`config.mk`:
```
export PLATFORM = ihp-sg13g2
export DESIGN_NAME = pc_sequencer
export DESIGN_NICKNAME = d
export VERILOG_FILES = /design/src/rtl/pc_seq_pkg.sv /design/src/rtl/pc_sequencer_branch_cond_eval.sv /design/src/rtl/pc_sequencer.sv
export SDC_FILE = /design/constraint.sdc
export NUM_CORES = 1
export LEC_CHECK = 0
export ABC_AREA = 1
export CAP_MARGIN = 5
export CORE_MARGIN = 22
export CORE_UTILIZATION = 40
export DETAILED_ROUTE_END_ITERATION = 6
export DONT_BUFFER_PORTS = 1
export PLACE_DENSITY = 0.57
export SYNTH_ARGS = -nofsm -noshare
export SYNTH_HDL_FRONTEND = slang
export SYNTH_SLANG_ARGS = --single-unit
```
`constraint.sdc`:
```
create_clock -name Clock -period 7.7 [get_ports Clock]
set_clock_uncertainty 0.05 [all_clocks]
set_input_delay 0.77 -clock Clock [delete_from_list [all_inputs] [get_ports Clock]]
set_output_delay 0.77 -clock Clock [all_outputs]
set_load 0.01 [all_outputs]
```
`src/rtl/pc_seq_pkg.sv`:
```
// Shared encodings and helpers for the PC sequencer.
package pc_seq_pkg;

  localparam int          INSTR_W = 32;
  localparam logic [31:0] PC_INC  = 32'd4;

  // Branch-condition selector as produced by the decode controller
  localparam logic [2:0] BC_EQ     = 3'b000;
  localparam logic [2:0] BC_NE     = 3'b101;
  localparam logic [2:0] BC_LEZ    = 3'b011;
  localparam logic [2:0] BC_GTZ    = 3'b010;
  localparam logic [2:0] BC_REGIMM = 3'b001;

  typedef enum logic [1:0] {
    ST_BOOT  = 2'd0,
    ST_RUN   = 2'd1,
    ST_STALL = 2'd2
  } state_t;

  // Word-offset branch target, modulo 2^32
  function automatic logic [INSTR_W-1:0] branch_target(input logic [INSTR_W-1:0] pc4,
                                                       input logic [INSTR_W-1:0] off);
    return pc4 + (off << 2);
  endfunction

endpackage

```
`src/rtl/pc_sequencer_branch_cond_eval.sv`:
```
// Combinational branch-condition evaluator (signed compares on rs/rt).
module branch_cond_eval
  import pc_seq_pkg::*;
(
  input  logic [2:0]         BCControl,
  input  logic               BranchSourceMux,
  input  logic [4:0]         RtField,
  input  logic [INSTR_W-1:0] RsData,
  input  logic [INSTR_W-1:0] RtData,
  output logic               cond
);

  logic rs_neg, rs_zero, regimm_cond;
  logic unused_rt_hi;

  assign rs_neg  = RsData[INSTR_W-1];
  assign rs_zero = (RsData == '0);

  // REGIMM: bit 0 of rt selects BGEZ (1) or BLTZ (0); only valid when the
  // decoder says the condition is sourced from the rt field.
  assign regimm_cond  = BranchSourceMux & (RtField[0] ? ~rs_neg : rs_neg);
  assign unused_rt_hi = ^RtField[4:1];

  // Select the condition; unknown encodings are never taken
  always_comb begin
    cond = 1'b0;
    case (BCControl)
      BC_EQ:     cond = (RsData == RtData);
      BC_NE:     cond = (RsData != RtData);
      BC_LEZ:    cond = rs_neg | rs_zero;
      BC_GTZ:    cond = ~rs_neg & ~rs_zero;
      BC_REGIMM: cond = regimm_cond;
      default:   cond = 1'b0;
    endcase
  end

endmodule

```
`src/rtl/pc_sequencer.sv`:
```
// PC sequencer: owns the fetch PC, resolves branches/jumps in ID, drives
// the IF/ID enable/flush. Optional branch statistics under
// PC_SEQ_BRANCH_STATS_EN (adds TakenCount / NotTakenCount outputs).
module pc_sequencer
  import pc_seq_pkg::*;
#(
  parameter logic [31:0] RESET_VECTOR = 32'h0000_0000,
  parameter int          BOOT_CYCLES  = 1
) (
  input  logic               Clock,
  input  logic               Reset,
  input  logic               Branch,
  input  logic               Jump,
  input  logic               JumpMux,
  input  logic [2:0]         BCControl,
  input  logic               BranchSourceMux,
  input  logic [4:0]         RtField,
  input  logic [INSTR_W-1:0] RsData,
  input  logic [INSTR_W-1:0] RtData,
  input  logic [INSTR_W-1:0] BranchOffset,
  input  logic [25:0]        JumpTarget,
  input  logic [INSTR_W-1:0] IdPCPlus4,
  input  logic               StallReq,
  output logic [INSTR_W-1:0] PC,
  output logic [INSTR_W-1:0] PCPlus4,
  output logic               IFID_WriteEnable,
  output logic               IFID_Flush,
  output logic               Redirect,
  output logic               AddrFault
`ifdef PC_SEQ_BRANCH_STATS_EN
  ,
  output logic [31:0]        TakenCount,
  output logic [31:0]        NotTakenCount
`endif
);

  state_t             state;
  logic [3:0]         boot_cnt;
  logic [INSTR_W-1:0] pc_q, pc_next, target;
  logic               cond, active, jump_go, br_eval, br_go, redirect, jr_bad;

  branch_cond_eval u_cond (
    .BCControl       (BCControl),
    .BranchSourceMux (BranchSourceMux),
    .RtField         (RtField),
    .RsData          (RsData),
    .RtData          (RtData),
    .cond            (cond)
  );

  // ID is evaluated whenever out of boot and not stalled; STALL with the
  // request already dropped behaves as RUN in that same cycle.
  assign active   = (state != ST_BOOT) & ~StallReq;
  assign jump_go  = active & Jump;
  assign br_eval  = active & Branch & ~Jump;
  assign br_go    = br_eval & cond;
  assign redirect = jump_go | br_go;
  assign jr_bad   = jump_go & JumpMux & (RsData[1:0] != 2'b00);

  // Redirect target; jumps win over branches, JR targets are word-aligned
  always_comb begin
    target = branch_target(IdPCPlus4, BranchOffset);
    if (Jump) begin
      if (JumpMux) target = {RsData[INSTR_W-1:2], 2'b00};
      else         target = {IdPCPlus4[31:28], JumpTarget, 2'b00};
    end
  end

  // Next fetch address: redirect, sequential, or hold
  always_comb begin
    pc_next = pc_q;
    if (redirect)    pc_next = target;
    else if (active) pc_next = pc_q + PC_INC;
  end

  // Sequencer state, boot counter and PC
  always_ff @(posedge Clock or posedge Reset) begin
    if (Reset) begin
      state    <= ST_BOOT;
      boot_cnt <= 4'(BOOT_CYCLES - 1);
      pc_q     <= RESET_VECTOR;
    end else begin
      case (state)
        ST_BOOT: begin
          if (boot_cnt == 4'd0) state <= ST_RUN;
          else                  boot_cnt <= boot_cnt - 4'd1;
        end
        ST_RUN, ST_STALL: begin
          state <= StallReq ? ST_STALL : ST_RUN;
          pc_q  <= pc_next;
        end
        default: state <= ST_BOOT;
      endcase
    end
  end

  assign PC               = pc_q;
  assign PCPlus4          = pc_q + PC_INC;
  assign IFID_WriteEnable = active;
  assign IFID_Flush       = (state == ST_BOOT) | redirect;
  assign Redirect         = redirect;
  assign AddrFault        = jr_bad;

`ifdef PC_SEQ_BRANCH_STATS_EN
  // Saturating taken / not-taken branch counters (jumps excluded)
  always_ff @(posedge Clock or posedge Reset) begin
    if (Reset) begin
      TakenCount    <= '0;
      NotTakenCount <= '0;
    end else begin
      if (br_go && TakenCount != 32'hFFFF_FFFF)
        TakenCount <= TakenCount + 32'd1;
      if (br_eval && !cond && NotTakenCount != 32'hFFFF_FFFF)
        NotTakenCount <= NotTakenCount + 32'd1;
    end
  end
`endif

endmodule

```
# After elaboration in Yosys (flattened, before gate mapping)
# Cells that the tools add are included.
[op_classes]
bitwise = 17
n_eq_ne = 9
n_reduce_logical = 10
n_mux = 9
addsub = 3
[ops]
columns = ["cell", "count"]
rows = [
  ["32-bit 2-to-1 mux", 4],
  ["32-bit by 3-bit adder with 32-bit output (second input constant)", 1],
  ["32-bit adder", 1],
  ["32-bit == test", 1],
  ["32-bit zero test", 1],
  ["32-bit != test", 1],
  ["1-bit bitwise AND", 9],
  ["3-bit by 2-bit == test with 1-bit output (second input constant)", 2],
  ["2-bit nonzero test", 3],
  ["1-bit NOT", 5],
  ["1-bit one-hot mux with 5 select lines", 1],
  ["4-bit zero test", 1],
  ["2-bit 2-to-1 mux", 2],
  ["2-bit one-hot mux with 2 select lines", 1],
  ["2-bit AND reduction", 2],
  ["4-bit by 1-bit subtractor with 4-bit output (second input constant)", 1],
  ["3-bit by 1-bit == test with 1-bit output (second input constant)", 1],
  ["3-bit == test (second input constant)", 1],
  ["3-bit zero test", 1],
  ["1-bit bitwise OR", 3],
  ["2-bit by 1-bit == test with 1-bit output (second input constant)", 1],
  ["2-bit == test (second input constant)", 1],
  ["2-bit zero test", 1],
  ["2-bit != test (second input constant)", 1],
  ["2 further kinds", 2],
]
[word_totals]
out_inout_bits = 68
ff_bits = 38
elab_cells = 51

# Depth between registers and ports, before layout
# Gate-level depths: netlist of the first run.
[logic_depth]
ltp_word = 8
ltp_mapped = 34
mapped_depth_nobuf = 34

# By module
# Synthesis of the first run repeated with hierarchy kept, for this count alone.
[hier_totals]
hier_cells = 819
hier_area_um2 = 8587.4
[by_module_without_submodules]
columns = ["module", "area_each_um2", "cells_each", "seq_area_each_um2", "n_inst"]
rows = [
  ["pc_sequencer", 7513.3, 710, 1861.6, 1],
  ["branch_cond_eval", 1074.1, 109, 0.0, 1],
]

# Least setup slack after synthesis of the first run
# OpenSTA, ideal clock, no wires.
[synth_path]
kind = "reg-to-output"
from = "reg pc_q[2] (netlist: PC[2])"
to = "out PCPlus4[31]"
t_arrival_ns = 2.356
path_stages_with_launch = 28
slack_ns = 4.524
required_ns = 6.880
path_cell_list = "dfrbpq_1 nand2_2 nor3_2 nand2_2 nor2_2 inv_2 nor3_2 nand2_2 nor2_2 nand3_1 nor3_2 and3_2 nand2_2 nor3_2 nand2_2 nor2_2 nand2_2 nor3_2 inv_2 nor2_2 inv_2 nor2_2 inv_2 nor2_2 inv_2 nor2_2 nand2_2 xnor2_1"
[synth_between]
elab_chain_cells = 1
[synth_rtl]
columns = ["item", "line_no", "text"]
rows = [
  ["start, declared", "pc_sequencer.sv:39", "logic [INSTR_W-1:0] pc_q, pc_next, target;"],
  ["start signal, assigned", "pc_sequencer.sv:90", "pc_q <= pc_next;"],
  ["32-bit by 3-bit adder with 32-bit output", "pc_sequencer.sv:98", "assign PCPlus4 = pc_q + PC_INC;"],
  ["end, declared", "pc_sequencer.sv:25", "output logic [INSTR_W-1:0] PCPlus4,"],
]
# Every way passes these cells.

# Final worst setup path of the first run
[layout_path]
from = "reg pc_q[2] (netlist: PC[2])"
to = "out PCPlus4[30]"
# Same word-level chain as after synthesis.

==> metrics.md, run 1 <==
| Metric | Value |
|---|---|
| Status | `finished, final reports clean` |
| Worst slack, placed | `3960 ps` |
| Largest stage delay, worst path | `260 ps` |
| Initial DRC Count | `336` |
| Fin crit period | `3910 ps` |
| TritonCTS buffer count | `9` |
| Post-Syn Instances | `762` |
| PnR worst setup slack | `3790 ps` |
| Max Fclk | `256 MHz` |
| Post-synthesis cell type count | `29` |
| Tcrit/Tclk final | `0.508` |
| Die Width | `187 um` |
| Total track usage | `0.0972` |
| Largest net degree at the start of global routing | `33` |
| Clk pin slew, worst setup/hold paths | `30 ps` |
| Worst Setup Path Type | `reg -> out` |
| Die height | `187 um` |
| Max FO, Critical Path | `5` |
| YS warnings | `1` |
| Area growth syn-to-layout | `2.79%` |
| Initial Utilization | `0.410` |
| CTS H-tree lvls | `3` |
| Arr. time, crit path | `3090 ps` |
| Tap Cells | `0` |
| First-pass GRT wire length | `36.7 mm` |
| FF+latch area | `1860 um2` |
| CTS tree | `done` |
| Worst Path Required | `6880 ps` |
| Endpoints failing setup | `0` |
| TritonRoute pass-1 iters | `4` |
| VDD IR max | `2.52 mV` |
| Worst-Margin Slew | `275 ps` |
| LEAKAGE | `741 nW` |
| Top Ports | `237` |
| Most frequent cells in the layout | `nand2_1, a21oi_1, inv_1` |
| Routed len/inst | `33.2 um` |
| Slowest CP cell | `dfrbpq_1` |
| # clock sinks | `38` |
| Post-DP HPWL | `22.8 mm` |
| Clock latency on the worst-skew pair | `170 ps` |
| Pins over their fanout limit | `0` |
| Post-route ant nets | `0` |
| Slew HR | `0.890` |
| CP dominant cell by count | `nor2_2` |
| Power Dens Cells | `106 nW/um2` |
| Die area | `35000 um2` |
| Max-cap violation count | `0` |
| Worst min-delay path category | `reg -> reg` |
| Final hold slack | `241 ps` |
| Synthesized area per cell | `10.8 um2` |
| Flops & latches, synth | `38` |
| Rows | `37` |
| Multi-input gate area | `5550 um2` |
| CTS root buf | `buf_8` |
| Vias in the first global route | `4853` |
| Final count of hold timing violations | `0` |
| Final setup TNS | `0 ps` |
| Worst Setup Start Kind | `flop` |
| Crit-path leading delay family | `simple AND/OR/NAND/NOR gates` |
| Placer congestion estimate | `0.632` |
| Final nets | `945` |
| FILL cells | `1348` |
| Capturing element type of the critical path | `output pin` |
| Initial antenna violation count | `0` |
| Layout cell share with drive strength beyond 1 | `0.0528` |
| # diodes | `0` |
| Final core utilization | `0.421` |
| Post-cts resize count | `0` |
| Drt total wl | `25.8 mm` |
| Number of vias per cell | `6.38` |
| RSZ-0062 raised after global routing | `false` |
| Most common cell after layout, fill and taps aside | `nand2_1` |
| Core area | `20000 um2` |
| Net Count, Synth | `931` |
| Synth Cell Area | `8190 um2` |
| Grt ovf | `0` |
| Clock Tree Buf Depth | `2` |
| Post-CTS Setup Bufs | `0` |
| Hold-fix buffers at CTS | `0` |
| Post-route DRC violation count | `0` |
| Sequential area share after synthesis | `0.227` |
| CP Buf/Inv Count | `5` |
| Final Max Slew Viols | `0` |
| Via count | `4951` |
| Top_reg_cell synth | `dfrbpq_1` |
| IO Port Bufs | `0` |
[Yosys cell counts (2+ instances only)]
master	n	area share
nand2_1	145	0.13
o21ai_1	70	0.078
nor2_2	8	0.011
nand4_1	4	0.0053
a22oi_1	2	0.0026
inv_2	7	0.0062
xor2_1	40	0.071
nand3_1	37	0.041
nor3_2	5	0.010
dfrbpq_1	38	0.23
xnor2_1	33	0.058
nor2b_1	3	0.0033
nor3_1	8	0.0089
and2_1	2	0.0022
mux2_1	2	0.0044
or2_1	12	0.013
a221oi_1	2	0.0035
inv_1	94	0.062
nand2_2	10	0.013
buf_1	26	0.023
nor4_1	13	0.017
a21oi_1	100	0.11
nand2b_1	25	0.028
nor2_1	71	0.063
[metrics by stage]
step           total power [mW]  area, um2  cells
2_1_floorplan             0.665       8190    762
3_3_place_gp              0.748       8200    765
3_5_place_dp              0.756       8200    765
4_1_cts                   0.904       8420    776
5_1_grt                   0.958       8420    776
6_report                  0.895       8420    776
[registers in the layout, summed over array words and instances, names as in the netlist]
register	cells
state	2
boot_cnt	4
PC	32
[tightest hold or removal path, delay by kind of cell (launching register included)]
kind / cells / cell delay, ps
AO/OA/AOI/OAI: 1 / 30
flip-flops: 1 / 180
buffers and inverters: 1 / 50
[path summary, 6_finish.rpt]
check / start / to / slack [ps] / depth (start not counted)
worst max-delay path: PC[2]$_DFFE_PP0P_ / PCPlus4[30] / 3790 / 26
worst min-delay path: boot_cnt[3]$_DFFE_PP0P_ / boot_cnt[3]$_DFFE_PP0P_ / 240 / 2
worst max register to register: PC[2]$_DFFE_PP0P_ / PC[31]$_DFFE_PP0P_ / 4380 / 31
worst min register to register: boot_cnt[3]$_DFFE_PP0P_ / boot_cnt[3]$_DFFE_PP0P_ / 240 / 2
max in group asynchronous: Reset / PC[16]$_DFFE_PP0P_ / 6100 / 4
min in group asynchronous: Reset / PC[1]$_DFFE_PP0P_ / 710 / 1
[area by class of cell]
cell class / instances / area share
inverter: 102 / 0.0681
timing repair buffer: 30 / 0.0259
multi-input combinational: 595 / 0.659
clock inverter: 2 / 0.00129
sequential: 38 / 0.221
clock buffer: 9 / 0.0252
[cell families (layout without fill, tap and decap cells)]
kind of cell / Yosys count / after routing / share of synthesized area
compound gates: 174 / 174 / 0.194
flops: 38 / 38 / 0.227
mux: 2 / 2 / 0.00443
xor+xnor: 73 / 73 / 0.129
buf+inv: 129 / 143 / 0.0959
simple gates: 346 / 346 / 0.349
[metal layers]
metal,track usage,up-vias,share of wire,routed length [um]
Metal5,0,-,0,0
Metal4,0.000654,0,0.033,860
Metal3,0.164,129,0.48,12400
Metal2,0.231,2314,0.49,12500
Metal1,-,2508,-,-
[where the power goes]
part	switching [mW]	total, mW	internal [mW]
Combinational	0.212	0.317	0.105
Clock	0.0580	0.145	0.0865
Sequential	0.0654	0.432	0.367
(Power assumes the default switching activity.)
==> run 2, diff against run 1 <==
--- a/config.mk
+++ b/config.mk
@@ -11,7 +11,7 @@
 export CORE_UTILIZATION = 40
 export DETAILED_ROUTE_END_ITERATION = 6
 export DONT_BUFFER_PORTS = 1
-export PLACE_DENSITY = 0.57
+export PLACE_DENSITY = 0.59
 export SYNTH_ARGS = -nofsm -noshare
 export SYNTH_HDL_FRONTEND = slang
 export SYNTH_SLANG_ARGS = --single-unit
==> constraint.sdc (replaced) <==
create_clock -name Clock -period 3.59 [get_ports Clock]
set_clock_uncertainty 0.05 [all_clocks]
set_input_delay 0.359 -clock Clock [delete_from_list [all_inputs] [get_ports Clock]]
set_output_delay 0.359 -clock Clock [all_outputs]
set_load 0.01 [all_outputs]
==> run 2 against run 1 <==
Against the previous run: non-clock buffer count increased by 2; flip-flop and latch count unchanged; critical path depth grew 1; critical endpoint is now PCPlus4[31].
==> metrics.md, run 2 (same netlist as run 1, synthesis figures left out) <==
| Metric | Value |
|---|---|
| Status | `finished, final reports clean` |
| Rows | `37` |
| Placer congestion estimate | `0.621` |
| CP dominant cell by count | `nor2_2` |
| Largest net degree at the start of global routing | `33` |
| Die Width | `187 um` |
| Slowest CP cell | `dfrbpq_1` |
| CP Buf/Inv Count | `6` |
| Power Dens Cells | `228 nW/um2` |
| Combinational share of power | `0.354` |
| FILL cells | `1345` |
| Fin crit period | `3320 ps` |
| Worst Setup Start Kind | `flop` |
| Pint | `1.20 mW` |
| Largest stage delay, worst path | `240 ps` |
| Drt total wl | `25.7 mm` |
| Wire length on Metal3 | `12.2 mm` |
| Post-route DRC violation count | `0` |
| Pins over their fanout limit | `0` |
| Hold path depth | `1` |
| Worst min-delay path category | `in -> reg` |
| Metal4 wire length | `811 um` |
| Placed cells | `765` |
| # clock sinks | `38` |
| Grt ovf | `0` |
| Worst-Margin Slew | `296 ps` |
| Max Fclk | `301 MHz` |
| Total track usage | `0.0962` |
| Post-route ant nets | `0` |
| CTS H-tree lvls | `3` |
| Worst Setup Path Type | `reg -> out` |
| Clock latency on the worst-skew pair | `170 ps` |
| Max FO, Critical Path | `4` |
| Final nets | `947` |
| Top Ports | `237` |
| Most common cell after layout, fill and taps aside | `nand2_1` |
| Sw Pwr | `0.723 mW` |
| Final count of hold timing violations | `0` |
| Arr. time, crit path | `2910 ps` |
| Via count | `4851` |
| Vias in the first global route | `4694` |
| FF-to-FF path depth | `31` |
| CTS tree | `done` |
| Tcrit/Tclk final | `0.926` |
| Hold EP | `state[1]$_DFFE_PP0P_` |
| Max-cap violation count | `0` |
| TritonRoute pass-1 iters | `5` |
| Slew HR | `0.882` |
| R2r startpoint | `PC[4]$_DFFE_PP0P_` |
| Layout cell share with drive strength beyond 1 | `0.0553` |
| Part of the power in registers | `0.485` |
| Die height | `187 um` |
| IO Port Bufs | `0` |
| Clk pin slew, worst setup/hold paths | `30 ps` |
| TritonCTS buffer count | `9` |
| Final Max Slew Viols | `0` |
| Reg2reg end | `PC[31]$_DFFE_PP0P_` |
| Most frequent cells in the layout | `nand2_1, a21oi_1, inv_1` |
| Largest register FFs | `32` |
| Die area | `35000 um2` |
| Routed len/inst | `33.0 um` |
| Metal2 wire length | `12.7 mm` |
| Clock Tree Buf Depth | `2` |
| Clock power share | `0.162` |
| Switching part of the total | `0.376` |
| CTS root buf | `buf_8` |
| Core area | `20000 um2` |
| Area growth syn-to-layout | `3.01%` |
| Final std cells w/o fill | `778` |
| Worst Path Required | `3180 ps` |
| LEAKAGE | `738 nW` |
| # diodes | `0` |
| Capturing element type of the critical path | `output pin` |
| CP Depth | `27` |
| Crit-path leading delay family | `simple AND/OR/NAND/NOR gates` |
| Post-DP HPWL | `22.6 mm` |
| Endpoints failing setup | `0` |
| Hold_sp | `StallReq` |
| Initial antenna violation count | `0` |
| Initial Utilization | `0.410` |
| VDD IR max | `1.78 mV` |
| Initial DRC Count | `323` |
| Number of vias per cell | `6.24` |
| First-pass GRT wire length | `36.2 mm` |
| RSZ-0062 raised after global routing | `false` |
| Hold-fix buffers at CTS | `0` |
| Final setup TNS | `0 ps` |
| Worst R2R Setup Slack | `420 ps` |
| Tap Cells | `0` |
-- run 2: worst register-to-register path: cells and delay by family, from the launching register on --
family,cells,stage delay [ps]
and+or+nand+nor,24,2300
buffers and inverters,6,300
DFF,1,240
xor gates and xnor gates,1,180
-- run 2: worst max-delay path by stage --
stage                      start                  to  slack (ps)
2_1_floorplan  PC[2]$_DFFE_PP0P_         PCPlus4[31]         820
3_3_place_gp   PC[2]$_DFFE_PP0P_         PCPlus4[31]         440
3_5_place_dp   PC[2]$_DFFE_PP0P_  PC[31]$_DFFE_PP0P_         330
4_1_cts        PC[2]$_DFFE_PP0P_         PCPlus4[31]         150
5_1_grt        PC[4]$_DFFE_PP0P_         PCPlus4[31]           5
6_report       PC[4]$_DFFE_PP0P_         PCPlus4[31]         270
-- run 2: layout make-up --
class / count / area (um2) / share of cell area
clock inverter: 2 / 10.9 / 0.00129
multi-input combinational: 595 / 5550 / 0.657
clock buffer: 9 / 212 / 0.0252
sequential: 38 / 1870 / 0.221
timing repair buffer: 32 / 232 / 0.0275
inverter: 102 / 573 / 0.0679
-- run 2: metal layers --
metal	GRT usage	vias up	share of wire
Metal1	-	2510	-
Metal2	0.228	2206	0.49
Metal3	0.163	135	0.47
Metal4	0.00105	0	0.032
Metal5	0	-	0
-- run 2: power groups by stage --
stage               Combinational [mW]  Sequential, mW  Clock, mW
finish                           0.681           0.933      0.311
global route                     0.767           0.954      0.337
CTS                              0.687           0.940      0.320
detailed placement               0.683           0.945          0
global placement                 0.672           0.941          0
floorplan                        0.535           0.892          0
-- run 2: through the flow --
stage | cell area (um2) | total power, mW | setup slack (ps) | hold WS [ps] | utilization
after floorplan | 8190 | 1.43 | 825 | 209 | -
after global placement | 8200 | 1.61 | 435 | 220 | 0.410
after detailed placement | 8200 | 1.63 | 334 | 227 | 0.410
after CTS | 8420 | 1.95 | 152 | 217 | 0.421
after global routing | 8440 | 2.06 | 5.04 | 220 | 0.422
final | 8440 | 1.92 | 267 | 230 | 0.422
-- run 2: what timing repair did --
| item | in CTS | in global routing |
|---|---|---|
| resized for setup | 0 | 2 |
| setup buffers | 0 | 2 |
| hold endpoints to repair | 0 | 0 |
| endpoints found under the setup margin | 0 | 2 |
==> run 3, diff against run 2 <==
--- a/config.mk
+++ b/config.mk
@@ -7,11 +7,14 @@
 export LEC_CHECK = 0
 export ABC_AREA = 1
 export CAP_MARGIN = 5
+export CELL_PAD_IN_SITES_DETAIL_PLACEMENT = 1
+export CELL_PAD_IN_SITES_GLOBAL_PLACEMENT = 1
 export CORE_MARGIN = 22
 export CORE_UTILIZATION = 40
 export DETAILED_ROUTE_END_ITERATION = 6
 export DONT_BUFFER_PORTS = 1
-export PLACE_DENSITY = 0.59
+export PLACE_DENSITY = 0.8
+export RECOVER_POWER = 100
 export SYNTH_ARGS = -nofsm -noshare
 export SYNTH_HDL_FRONTEND = slang
 export SYNTH_SLANG_ARGS = --single-unit
==> run 3 against run 2 <==
Against the previous run: clock-buffer cell count unchanged; cell count is 0.13% higher; critical endpoint unchanged; flip-flop and latch count stayed put; largest cell class unchanged; register-to-register slack better by 50 ps; first-iteration DRC count is 5.9% lower; cell area hardly changed; combinational power grew 3.1%.
==> metrics.md, run 3 (same netlist as run 1, synthesis figures left out) <==
| Metric | Value |
|---|---|
| Status | `finished, final reports clean` |
| Final Max Slew Viols | `0` |
| Pint | `1.20 mW` |
| Tcrit/Tclk final | `0.914` |
| Largest register FFs | `32` |
| Reg2reg end | `PC[31]$_DFFE_PP0P_` |
| Worst Path Required | `3180 ps` |
| Post-route ant nets | `0` |
| Initial DRC Count | `304` |
| Crit-path leading delay family | `simple AND/OR/NAND/NOR gates` |
| Arr. time, crit path | `2870 ps` |
| VDD IR max | `3.22 mV` |
| Metal4 wire length | `715 um` |
| Pins over their fanout limit | `0` |
| Die height | `187 um` |
| Slew HR | `0.874` |
| CP dominant cell by count | `nor2_2` |
| Clock Tree Buf Depth | `2` |
| Worst Setup Path Type | `reg -> out` |
| Wire length on Metal3 | `13.0 mm` |
| R2r startpoint | `PC[2]$_DFFE_PP0P_` |
| Die area | `35000 um2` |
| TritonRoute pass-1 iters | `5` |
| Final setup TNS | `0 ps` |
| Fin crit period | `3280 ps` |
| CTS tree | `done` |
| Power Dens Cells | `232 nW/um2` |
| Drt total wl | `27.8 mm` |
| Slowest CP cell | `dfrbpq_2` |
| Part of the power in registers | `0.480` |
| TritonCTS buffer count | `9` |
| # diodes | `0` |
| LEAKAGE | `663 nW` |
| Metal2 wire length | `14.1 mm` |
| Most frequent cells in the layout | `nand2_1, a21oi_1, inv_1` |
| Number of vias per cell | `6.53` |
| IO Port Bufs | `0` |
| Clock latency on the worst-skew pair | `170 ps` |
| Hold EP | `state[1]$_DFFE_PP0P_` |
| Most common cell after layout, fill and taps aside | `nand2_1` |
| Core area | `20000 um2` |
| Max-cap violation count | `0` |
| Combinational share of power | `0.359` |
| Die Width | `187 um` |
| Rows | `37` |
| Switching part of the total | `0.386` |
| Initial Utilization | `0.410` |
| Initial antenna violation count | `0` |
| Capturing element type of the critical path | `output pin` |
| Final count of hold timing violations | `0` |
| Largest stage delay, worst path | `230 ps` |
| Area growth syn-to-layout | `2.95%` |
| Grt ovf | `0` |
| Hold path depth | `1` |
| Post-route DRC violation count | `0` |
| Worst min-delay path category | `in -> reg` |
| # clock sinks | `38` |
| Worst Setup Start Kind | `flop` |
| Vias in the first global route | `5055` |
| Clock power share | `0.162` |
| FF-to-FF path depth | `31` |
| Total track usage | `0.104` |
| Final nets | `948` |
| Endpoints failing setup | `0` |
| CP Buf/Inv Count | `5` |
| Routed len/inst | `35.7 um` |
| First-pass GRT wire length | `39.5 mm` |
| CTS root buf | `buf_8` |
| Sw Pwr | `0.756 mW` |
| Hold_sp | `StallReq` |
| Placer congestion estimate | `0.631` |
| Max FO, Critical Path | `5` |
| Top Ports | `237` |
| Worst R2R Setup Slack | `470 ps` |
| Largest net degree at the start of global routing | `33` |
| Post-DP HPWL | `24.4 mm` |
| Worst-Margin Slew | `316 ps` |
| Tap Cells | `0` |
| Via count | `5090` |
| RSZ-0062 raised after global routing | `false` |
| Final Total Pwr | `1.96 mW` |
| Max Fclk | `305 MHz` |
| Clk pin slew, worst setup/hold paths | `30 ps` |
| Layout cell share with drive strength beyond 1 | `0.0513` |
| CTS H-tree lvls | `3` |
[run 3: cell types whose count changed in the layout (fill, tap and decap cells not counted)]
cell	before	now
nand2_1	145	147
nand2_2	10	8
buf_1	32	33
inv_1	96	97
inv_4	1	0
[run 3: worst max-delay path by stage]
stage / from / to / cells after the start
after detailed placement: PC[2]$_DFFE_PP0P_ / PC[31]$_DFFE_PP0P_ / 31
final: PC[2]$_DFFE_PP0P_ / PCPlus4[31] / 27
after floorplan: PC[2]$_DFFE_PP0P_ / PCPlus4[31] / 27
after global placement: PC[2]$_DFFE_PP0P_ / PCPlus4[31] / 27
after global routing: PC[2]$_DFFE_PP0P_ / PCPlus4[31] / 27
after CTS: PC[2]$_DFFE_PP0P_ / PCPlus4[31] / 27
[run 3: per-layer routing]
metal | global-route usage | vias up | share of wire
Metal1 | - | 2523 | -
Metal4 | 0.00131 | 0 | 0.026
Metal5 | 0 | - | 0
Metal2 | 0.255 | 2432 | 0.51
Metal3 | 0.169 | 135 | 0.47
[run 3: power groups by stage]
stage	Combinational, mW	Clock (mW)	Sequential, mW
after floorplan	0.535	0	0.892
after global placement	0.673	0	0.943
after detailed placement	0.706	0	0.949
after CTS	0.709	0.324	0.944
after global routing	0.789	0.343	0.960
final	0.702	0.317	0.939
[run 3: final cells by class]
cell class	instances	area (um2)
clock buffer	9	212
clock inverter	2	10.9
fill	1615	11600
inverter	102	568
multi-input combinational	595	5540
sequential	38	1870
timing repair buffer	33	240
[run 3: worst reg2reg max path, delay by kind of cell, from the launching register on]
| family | cells | stage delay [ps] |
|---|---|---|
| simple gates | 25 | 2360 |
| xor+xnor | 1 | 160 |
| buf+inv | 5 | 220 |
| flops | 1 | 230 |
[run 3: what timing repair did]
action	CTS	global route
gates resized for setup	0	2
setup buffers	0	2
setup endpoints to repair	0	3
hold buffers	0	0
[run 3: stage by stage]
| stage | hold slack [ps] | cells | utilization | instance area (um2) | setup slack [ps] |
|---|---|---|---|---|---|
| after global placement | 225 | 766 | 0.410 | 8210 | 435 |
| final | 227 | 779 | 0.422 | 8440 | 309 |
| after CTS | 217 | 777 | 0.421 | 8430 | 112 |
| after global routing | 211 | 779 | 0.422 | 8440 | 14.9 |
| after floorplan | 209 | 762 | - | 8190 | 825 |
| after detailed placement | 234 | 766 | 0.410 | 8210 | 290 |
